### src/rtl/disp_scan_if.sv
// disp_scan_if: control and drive bundle for the display scanner.
// DIGITS sets the width of the value, dp and digit-select lanes.
interface disp_scan_if #(
    parameter int DIGITS = 8
);
    logic                  en;
    logic [4*DIGITS-1:0]   value;
    logic [DIGITS-1:0]     dp_mask;
    logic                  load;
    logic                  ack;
    logic [7:0]            seg;
    logic [DIGITS-1:0]     dig_sel;

    modport master (
        output en, value, dp_mask, load,
        input  ack, seg, dig_sel
    );

    modport slave (
        input  en, value, dp_mask, load,
        output ack, seg, dig_sel
    );
endinterface

### src/rtl/disp_scan_ctrl.sv
// disp_scan_ctrl: multiplexed 7-segment scanner with guard blanking and
// frame-synchronous commit. Option macro: DISP_LZ_BLANK_EN (leading-zero blank).
module disp_scan_ctrl #(
    parameter int DIGITS = 8,
    parameter int DIV    = 1000,
    parameter int GUARD  = 16
) (
    input logic        clock,
    input logic        reset,
    disp_scan_if.slave bus
);
    localparam int IW = (DIGITS > 1) ? $clog2(DIGITS) : 1;
    localparam logic [15:0]   CNT_LAST = 16'(DIV - 1);
    localparam logic [15:0]   CNT_GEND = 16'(GUARD - 1);
    localparam logic [IW-1:0] IDX_LAST = IW'(DIGITS - 1);

    typedef enum logic {ST_GUARD, ST_SHOW} state_t;

    state_t                 state, state_d;
    logic [15:0]            cnt;
    logic [IW-1:0]          idx;
    logic [DIGITS-1:0][3:0] held, shadow;
    logic [DIGITS-1:0]      held_dp, shadow_dp;
    logic                   pending;
    logic                   tick, boundary, commit;
    logic [7:0]             seg_d, seg_q;
    logic [DIGITS-1:0]      onehot, dig_q;
    logic                   ack_q;
`ifdef DISP_LZ_BLANK_EN
    logic [DIGITS-1:0]      nz;
    logic                   acc;
`endif

    function automatic logic [7:0] decode(input logic [3:0] n);
        logic [7:0] s;
        unique case (n)
            4'h0: s = 8'hFC;
            4'h1: s = 8'h60;
            4'h2: s = 8'hDA;
            4'h3: s = 8'hF2;
            4'h4: s = 8'h66;
            4'h5: s = 8'hB6;
            4'h6: s = 8'hBE;
            4'h7: s = 8'hE0;
            4'h8: s = 8'hFE;
            4'h9: s = 8'hF6;
            4'hA: s = 8'hEE;
            4'hB: s = 8'h3E;
            4'hC: s = 8'h1A;
            4'hD: s = 8'h7A;
            4'hE: s = 8'h9E;
            4'hF: s = 8'h8E;
        endcase
        return s;
    endfunction

    assign tick     = bus.en && (cnt == CNT_LAST);
    assign boundary = tick && (idx == IDX_LAST);
    assign commit   = boundary && pending;

    // Slot phase: blank guard first, then show until the slot ends.
    always_comb begin
        state_d = state;
        if (bus.en) begin
            unique case (state)
                ST_GUARD: if (cnt == CNT_GEND) state_d = ST_SHOW;
                ST_SHOW:  if (tick) state_d = ST_GUARD;
            endcase
        end
    end

    // Segment pattern and digit strobe for the current slot.
    always_comb begin
        onehot      = '0;
        onehot[idx] = 1'b1;
        seg_d       = decode(shadow[idx]);
`ifdef DISP_LZ_BLANK_EN
        nz  = '0;
        acc = 1'b0;
        for (int k = DIGITS - 1; k >= 0; k--) begin
            acc   = acc | (|shadow[k]);
            nz[k] = acc;
        end
        if (idx != '0 && !nz[idx]) seg_d[7:1] = '0;
`endif
        seg_d[0] = shadow_dp[idx];
    end

    // Prescaler, digit index and phase; all frozen while en is low.
    always_ff @(posedge clock or negedge reset) begin
        if (!reset) begin
            state <= ST_GUARD;
            cnt   <= '0;
            idx   <= '0;
        end else begin
            state <= state_d;
            if (bus.en) cnt <= tick ? '0 : cnt + 16'd1;
            if (tick) idx <= (idx == IDX_LAST) ? '0 : idx + 1'b1;
        end
    end

    // Held/shadow double buffer; shadow only moves at a frame boundary.
    always_ff @(posedge clock or negedge reset) begin
        if (!reset) begin
            held      <= '0;
            held_dp   <= '0;
            shadow    <= '0;
            shadow_dp <= '0;
            pending   <= 1'b0;
            ack_q     <= 1'b0;
        end else begin
            if (commit) begin
                shadow    <= held;
                shadow_dp <= held_dp;
            end
            if (bus.load) begin
                held    <= bus.value;
                held_dp <= bus.dp_mask;
            end
            pending <= bus.load | (pending & ~commit);
            ack_q   <= commit;
        end
    end

    // Registered drivers: lit only while enabled and in the show phase.
    always_ff @(posedge clock or negedge reset) begin
        if (!reset) begin
            seg_q <= '0;
            dig_q <= '0;
        end else if (bus.en && state_d == ST_SHOW) begin
            seg_q <= seg_d;
            dig_q <= onehot;
        end else begin
            seg_q <= '0;
            dig_q <= '0;
        end
    end

    assign bus.seg     = seg_q;
    assign bus.dig_sel = dig_q;
    assign bus.ack     = ack_q;
endmodule
### src/flat_wrapper.sv
// flat-port wrapper written by rule: the top's interface ports become plain ports
module disp_scan_ctrl_flat 
#(
    parameter int DIGITS = 8,
    parameter int DIV    = 1000,
    parameter int GUARD  = 16
)
  (clock, reset, bus_en, bus_value, bus_dp_mask, bus_load, bus_ack, bus_seg, bus_dig_sel);
  disp_scan_if #(.DIGITS(DIGITS)) bus_i ();
  input logic clock;
  input logic reset;
  input wire logic [$bits(bus_i.en)-1:0] bus_en;
  input wire logic [$bits(bus_i.value)-1:0] bus_value;
  input wire logic [$bits(bus_i.dp_mask)-1:0] bus_dp_mask;
  input wire logic [$bits(bus_i.load)-1:0] bus_load;
  output wire logic [$bits(bus_i.ack)-1:0] bus_ack;
  output wire logic [$bits(bus_i.seg)-1:0] bus_seg;
  output wire logic [$bits(bus_i.dig_sel)-1:0] bus_dig_sel;
  assign bus_i.en = bus_en;
  assign bus_i.value = bus_value;
  assign bus_i.dp_mask = bus_dp_mask;
  assign bus_i.load = bus_load;
  assign bus_ack = bus_i.ack;
  assign bus_seg = bus_i.seg;
  assign bus_dig_sel = bus_i.dig_sel;
  disp_scan_ctrl #(.DIGITS(DIGITS), .DIV(DIV), .GUARD(GUARD)) u_core (.clock(clock), .reset(reset), .bus(bus_i));
endmodule
### config.mk
export PLATFORM = ihp-sg13g2
export DESIGN_NAME = disp_scan_ctrl_flat
export DESIGN_NICKNAME = d
export VERILOG_FILES = /design/src/rtl/disp_scan_if.sv /design/src/rtl/disp_scan_ctrl.sv /design/src/flat_wrapper.sv
export SDC_FILE = /design/constraint.sdc
export NUM_CORES = 1
export LEC_CHECK = 0
export BUFFER_PORTS_ARGS = -buffer_cell sg13g2_buf_2
export CAP_MARGIN = 20
export CORE_AREA = 20 20 176 179
export DETAILED_ROUTE_END_ITERATION = 10
export DIE_AREA = 0 0 196 199
export GPL_TIMING_DRIVEN = 0
export PLACE_DENSITY = 0.6
export SLEW_MARGIN = 25
export SYNTH_ARGS = -nofsm -noshare
export SYNTH_HDL_FRONTEND = slang
export SYNTH_SLANG_ARGS = --single-unit
### constraint.sdc
create_clock -name clock -period 1.87 [get_ports clock]
set_clock_uncertainty 0.1 [all_clocks]
set_input_delay 0.0935 -clock clock [delete_from_list [all_inputs] [get_ports clock]]
set_output_delay 0.0935 -clock clock [all_outputs]
set_load 0.005 [all_outputs]
==> results of run 1 <==
[routing by layer]
metal | GRT usage | vias up | share of wire
Metal1 | - | 1913 | -
Metal2 | 0.1436 | 1588 | 0.53
Metal3 | 0.09913 | 32 | 0.46
Metal4 | 0 | 0 | 0.0069
Metal5 | 0 | - | 0
[report_power, final]
| group | internal (mW) | total, mW | switching, mW |
|---|---|---|---|
| logic | 0.192 | 0.312 | 0.120 |
| clock network | 2.54 | 3.51 | 0.968 |
| registers | 3.59 | 3.66 | 0.0781 |
[worst max-delay path, stage by stage (launching register included)]
cell and delay, ps:
sg13g2_dfrbpq_1 180, sg13g2_buf_4 100, sg13g2_buf_2 120, sg13g2_buf_2 110, sg13g2_buf_2 140, sg13g2_nand2b_1 100, sg13g2_nand3_1 140, sg13g2_a21o_1 180
sg13g2_a221oi_1 200, sg13g2_xor2_1 100, sg13g2_a221oi_1 150
[layout make-up]
cell class                 count  share of cell area
inverter                       8            0.003597
clock buffer                  49              0.1193
clock inverter                10            0.004316
buffer                        27             0.02676
sequential                   118              0.4584
timing repair buffer         141              0.1237
multi-input combinational    249              0.2640
[worst max-delay path by stage]
stage | start | end | slack (ps) | cells after the start
after floorplan | u_core.cnt[0] | u_core.shadow[0] | 480 | 8
after global placement | reset | u_core.cnt[13] | 7 | 1
after detailed placement | u_core.idx[1] | u_core.bus.seg[2] | -300 | 12
after CTS | u_core.idx[1] | u_core.bus.seg[2] | 10 | 12
after global routing | u_core.idx[2] | u_core.bus.seg[7] | -40 | 10
final | u_core.idx[2] | u_core.bus.seg[7] | 90 | 10
[cells by family (layout without fill, tap and decap cells)]
kind of cell | Yosys count | after routing | synth area share
AND/OR/NAND/NOR | 112 | 112 | 0.1095
AO/OA/AOI/OAI | 27 | 27 | 0.03422
flip-flops | 118 | 118 | 0.6091
XOR/XNOR | 20 | 20 | 0.03059
multiplexers | 90 | 90 | 0.1763
buffers and inverters | 35 | 235 | 0.04034
[flip-flops by register name, indices dropped and copies added (netlist names)]
| signal | count |
|---|---|
| u_core.held_dp | 8 |
| u_core.idx | 3 |
| u_core.bus.seg | 8 |
| u_core.bus.dig_sel | 8 |
| u_core.held | 32 |
| u_core.state | 1 |
| u_core.shadow_dp | 8 |
| u_core.shadow | 32 |
| u_core.pending | 1 |
| u_core.cnt | 16 |
| u_core.bus.ack | 1 |
[synth_stat cells, types with 5 or more instances]
master and number:
sg13g2_mux2_1 88, sg13g2_xor2_1 9, sg13g2_buf_8 5, sg13g2_nor2_1 19
sg13g2_buf_2 5, sg13g2_nand2_1 21, sg13g2_buf_1 10, sg13g2_nand3_1 10
sg13g2_buf_4 7, sg13g2_or2_1 7, sg13g2_nand2b_1 10, sg13g2_a21oi_1 6
sg13g2_nor3_1 11, sg13g2_and2_1 10, sg13g2_a221oi_1 11, sg13g2_dfrbpq_1 118
sg13g2_nand4_1 6, sg13g2_xnor2_1 11, sg13g2_a21o_1 5, sg13g2_inv_1 7
[metrics by stage]
step | cell area, um^2 | setup slack [ps] | total power [mW] | instances
final | 12610 | 92.58 | 7.490 | 602
after floorplan | 9491 | 476.0 | 3.816 | 402
after CTS | 12580 | 11.34 | 7.540 | 602
after detailed placement | 10300 | -298.1 | 3.947 | 499
after global routing | 12610 | -44.75 | 7.713 | 602
after global placement | 10030 | 6.955 | 3.927 | 461
[timing repair]
action	4_1_cts	5_1_grt
endpoints found under the hold margin	47	0
gates cloned	0	0
setup buffers	1	0
endpoints found under the setup margin	7	24
resized for setup	6	7
pin swaps	1	2
hold buffers	43	0
==> metrics.md, run 1 <==
| Metric | Value |
|---|---|
| Total Die Area | `39000 um^2` |
| Count of endpoints failing hold in the final timing report | `0` |
| Vias post-DR | `3533` |
| Vertical extent of the die | `199 um` |
| Area occupied by registers | `5781 um^2` |
| HP Start | `bus_load` |
| Worst Hold Path Cells | `3` |
| Routability congestion estimate | `0.5089` |
| Worst setup slack for register-to-register paths | `90 ps` |
| Cell accounting for the most synthesized area | `sg13g2_dfrbpq_1` |
| Inserted Diodes | `0` |
| CTS H-tree lvls | `5` |
| Remaining Overflow, GRT | `0` |
| Worst vdd ir | `10330 uV` |
| R2R cell count | `10` |
| Capturing element type of the critical path | `flop` |
| Post-layout utilization of the core | `0.5233` |
| Layout cell share with drive strength beyond 1 | `0.2309` |
| Wire length of the first global-routing pass | `26490 um` |
| Sequential fraction of the synthesis area | `0.6091` |
| Number of cell rows | `41` |
| Data arrival time of the critical path | `1890 ps` |
| Maximum clock path buffer count | `3` |
| Critical Path Start Type | `flop` |
| Min cycle time layout | `1777 ps` |
| Layout Nets | `638` |
| Clock insertion delay at the later pin of the skew report | `360 ps` |
| Critical path data required time | `1980 ps` |
| Port Buffer Count | `59` |
| Fraction of synthesized cell area taken by the top area cell type | `0.6091` |
| Leakage power | `828.7 nW` |
| Number of max-fanout violations in the final report | `1` |
| Failing checks | `fanout limit` |
| Final Hold Slack | `22.24 ps` |
| Routed Metal3 length | `7771 um` |
| Layout-stage area growth over the synthesis result | `32.88%` |
| Worst hold path endpoint | `u_core.held[23]` |
| Classification of the worst setup path | `reg2reg` |
| Initial core utilization | `0.3938` |
| Maximum fanout along the worst path | `8` |
| Die boundary width | `196 um` |
| Maximum number of pins on one net before global-route repair | `17` |
| Run status | `finished, violations left` |
| Most frequent standard cell in the layout excluding fill and tap cells | `sg13g2_dfrbpq_1` |
| Worst r2r src | `u_core.idx[2]` |
| Cell at the root of the clock tree | `sg13g2_buf_8` |
| Final Max Tran Viols | `0` |
| Overall Global Routing Usage | `0.05940` |
| Synthesized Nets | `446` |
| Top Ports | `61` |
| Clock input transition at the sequential cells of the worst setup and hold paths | `20 ps` |
| Via count of the first global-routing pass | `4006` |
| Yosys reg bits | `118` |
| Post-route clock period utilization | `0.9505` |
| RSZ-0062 raised after global routing | `true` |
| Num CTS Buffers | `49` |
| Slew margin rel. | `0.8957` |
| Detail Route Antenna Nets | `0` |
| Slew at the pin closest to its max-slew limit | `261.6 ps` |
| Average wire per cell in the routed design | `27.96 um` |
| CTS tree | `built` |
| Sum of Metal4 wire segment lengths after detailed routing | `116 um` |
| Cell area after synthesis | `9491 um^2` |
| Post-synthesis area per instance | `23.61 um^2` |
| DP Wirelength | `12700 um` |
| Vias per std cell | `5.869` |
| DRC violations left | `0` |
| Setup-failing EPs final | `0` |
| # Max-Cap Violations | `0` |
| Highest attainable clock frequency | `0.5626 GHz` |
| Yosys warnings | `1` |
| Synth top area cells | `sg13g2_dfrbpq_1, sg13g2_mux2_1, sg13g2_a221oi_1` |
| Pre-Repair DR Iteration Count | `4` |
| Sum of routed wire segments on Metal2 | `8942 um` |
| Fillcell total | `1278` |
| Min-Delay Path Class | `in2reg` |
| Clock sink count | `118` |
| Accumulated negative setup slack | `0 ps` |
| DRC violation total after the first TritonRoute iteration | `92` |
| TAP cells | `0` |
| Commonest register cell after synthesis | `sg13g2_dfrbpq_1` |
| Pwr Density | `593.9 nW/um^2` |
| Commonest non-fill, non-tap cells in the layout | `sg13g2_dfrbpq_1, sg13g2_mux2_1, sg13g2_buf_2` |
| Number of antenna violations at the first check in global routing | `0` |
| Count of distinct cell types in the synthesized netlist | `34` |
| RR Endpoint | `u_core.bus.seg[7]` |
| Synth Instances | `402` |
| Combined area of the multi-input logic cells | `3329 um^2` |
| Post-Route WL | `16830 um` |
| Core box area | `24100 um^2` |
Note: power is estimated with default switching activity, not from simulation.
==> run 2: changes to the inputs <==
--- a/config.mk
+++ b/config.mk
@@ -11,7 +11,7 @@
 export DETAILED_ROUTE_END_ITERATION = 10
 export DIE_AREA = 0 0 196 199
 export GPL_TIMING_DRIVEN = 0
-export PLACE_DENSITY = 0.6
+export PLACE_DENSITY_LB_ADDON = 0.1
 export SLEW_MARGIN = 25
 export SYNTH_ARGS = -nofsm -noshare
 export SYNTH_HDL_FRONTEND = slang
==> constraint.sdc (replaced) <==
create_clock -name clock -period 1.87 [get_ports clock]
set_clock_uncertainty 0.1 [all_clocks]
set_input_delay 0.374 -clock clock [delete_from_list [all_inputs] [get_ports clock]]
set_output_delay 0.374 -clock clock [all_outputs]
set_load 0.005 [all_outputs]
==> metrics.md, run 2 (same netlist as run 1, synthesis figures left out) <==
| Metric | Value |
|---|---|
| Run status | `finished, violations left` |
| Failing checks | `fanout limit` |
| Routability congestion estimate | `0.4981 (-2.1%)` |
| Overall Global Routing Usage | `0.05950 (+0.00009983)` |
| TAP cells | `0 (unchanged)` |
| Num CTS Buffers | `49 (unchanged)` |
| Pwr Density | `623.0 nW/um^2 (+4.9%)` |
| Remaining Overflow, GRT | `0 (unchanged)` |
| Vias post-DR | `3315 (-6.2%)` |
| Detail Route Antenna Nets | `0 (unchanged)` |
| Maximum clock path buffer count | `3 (unchanged)` |
| Min-Delay Path Class | `in2reg` |
| Final setup slack of the worst path | `103.9 ps (+11.35 ps)` |
| Inserted Diodes | `0 (unchanged)` |
| Data arrival time of the critical path | `1880 ps (about the same)` |
| Wire length of the first global-routing pass | `26020 um (-1.8%)` |
| Critical Path Start Type | `flop` |
| Worst setup slack for register-to-register paths | `100 ps (about the same)` |
| Total Die Area | `39000 um^2 (unchanged)` |
| Cell at the root of the clock tree | `sg13g2_buf_8` |
| Classification of the worst setup path | `reg2reg` |
| Final Max Tran Viols | `0 (unchanged)` |
| Capturing element type of the critical path | `flop` |
| RSZ-0062 raised after global routing | `true` |
| Core box area | `24100 um^2 (unchanged)` |
| # Max-Cap Violations | `0 (unchanged)` |
| Clock input transition at the sequential cells of the worst setup and hold paths | `20 ps (about the same)` |
| Pre-Repair DR Iteration Count | `4 (unchanged)` |
| DRC violations left | `0 (unchanged)` |
| Layout-stage area growth over the synthesis result | `25.75%` |
| Top Ports | `61 (unchanged)` |
| Final Hold Slack | `86.65 ps (+64.41 ps)` |
| Critical path data required time | `1980 ps (about the same)` |
| DRC violation total after the first TritonRoute iteration | `80 (-13%)` |
| Min cycle time layout | `1766 ps (-11.35 ps)` |
| Via count of the first global-routing pass | `3820 (-4.6%)` |
| Final Instance Area | `11940 um^2 (-5.4%)` |
| Sum of Metal4 wire segment lengths after detailed routing | `135 um (+16%)` |
| Number of cell rows | `41 (unchanged)` |
| Post-route clock period utilization | `0.9444 (-0.006069)` |
| Die boundary width | `196 um (unchanged)` |
| Vias per std cell | `5.888 (+0.33%)` |
| Port Buffer Count | `59 (unchanged)` |
| Final Instance Count excl. Fillers | `563 (-6.5%)` |
| Routed Metal3 length | `7737 um (-0.44%)` |
| Sum of routed wire segments on Metal2 | `8923 um (-0.21%)` |
| Leakage power | `852.4 nW (+2.9%)` |
| Highest attainable clock frequency | `0.5662 GHz (+0.64%)` |
| DP Wirelength | `12730 um (+0.23%)` |
| Vertical extent of the die | `199 um (unchanged)` |
| Placed cells | `498 (-0.20%)` |
| Average wire per cell in the routed design | `29.83 um (+6.7%)` |
| Maximum number of pins on one net before global-route repair | `17 (unchanged)` |
| Post-Route WL | `16800 um (-0.20%)` |
| Worst vdd ir | `6314 uV (-39%)` |
| Layout Nets | `599 (-6.1%)` |
| Number of max-fanout violations in the final report | `1 (unchanged)` |
| Slew at the pin closest to its max-slew limit | `281.2 ps (+19.55 ps)` |
| Number of antenna violations at the first check in global routing | `0 (unchanged)` |
| Worst setup slack before clock tree synthesis | `-212.9 ps (+85.17 ps)` |
| Layout cell share with drive strength beyond 1 | `0.2522 (+0.02132)` |
| Slew margin rel. | `0.8879 (-0.007798)` |
| Commonest non-fill, non-tap cells in the layout | `sg13g2_dfrbpq_1, sg13g2_mux2_1, sg13g2_buf_2` |
| Clock sink count | `118 (unchanged)` |
| CTS H-tree lvls | `5 (unchanged)` |
| Initial core utilization | `0.3938 (unchanged)` |
| Count of endpoints failing hold in the final timing report | `0 (unchanged)` |
| Maximum fanout along the worst path | `8 (unchanged)` |
| Setup-failing EPs final | `0 (unchanged)` |
| Total placed instance area | `10290 um^2 (about the same)` |
| CTS tree | `built` |
| Clock insertion delay at the later pin of the skew report | `360 ps (about the same)` |
| Registers with the most flip-flops | `u_core.held: 32 flops, u_core.shadow: 32 flops, u_core.cnt: 16 flops` |
| Most frequent standard cell in the layout excluding fill and tap cells | `sg13g2_dfrbpq_1` |
==> run 2: routing by layer <==
| layer | vias to the layer above | share of wire | track usage |
|---|---|---|---|
| Metal1 | 1819 | - | - |
| Metal2 | 1479 | 0.53 | 0.1416 |
| Metal3 | 17 | 0.46 | 0.1011 |
| Metal4 | 0 | 0.0080 | 0 |
| Metal5 | - | 0 | 0 |
==> run 2: critical path, cell delays in order (launching register included) <==
cell and delay [ps]:
sg13g2_dfrbpq_1 170, sg13g2_buf_4 120, sg13g2_buf_8 80, sg13g2_buf_2 120, sg13g2_buf_4 130, sg13g2_buf_4 130
sg13g2_nand3_1 160, sg13g2_a21o_1 170, sg13g2_a221oi_1 180, sg13g2_xor2_1 100, sg13g2_a221oi_1 150
==> run 2: per-stage QoR <==
stage	util	total power, mW	setup TNS [ps]
after global placement	0.4160	3.931	-32470
after floorplan	-	3.816	0
after global routing	0.4952	7.657	-37.01
after CTS	0.4922	7.485	-39.15
after detailed placement	0.4271	3.946	-6174
final	0.4952	7.435	0
==> run 2: path summary, 6_finish.rpt <==
check / start / endpoint / depth (start not counted)
hold / removal: bus_en / u_core.cnt[0] / 2
max in group asynchronous: reset / u_core.held[25] / 4
hold reg to reg: u_core.cnt[15] / u_core.cnt[15] / 1
min in group asynchronous: reset / u_core.shadow[5] / 2
setup reg to reg: u_core.idx[1] / u_core.bus.seg[7] / 10
setup / recovery: u_core.idx[1] / u_core.bus.seg[7] / 10
==> run 2: power breakdown <==
| group | internal (mW) | switching, mW |
|---|---|---|
| registers | 3.59 | 0.0752 |
| clock network | 2.54 | 0.975 |
| logic | 0.143 | 0.111 |
| total | 6.27 | 1.16 |
==> run 2: cell type report <==
type / instances / area [um^2]
flip-flops and latches: 118 / 5781
repair buffers: 102 / 881.8
clock buffers: 49 / 1504
inverters: 8 / 47.17
multi-input cells: 249 / 3329
clock inverters: 10 / 54.43
plain buffers: 27 / 337.5
fillers: 1334 / 12170
==> run 2: what timing repair did <==
action                                  in CTS  in global routing
pin swaps                                    0                  5
gates resized for setup                      5                 10
hold buffers                                 0                  0
endpoints found under the setup margin       5                 38
setup buffers                                0                  6
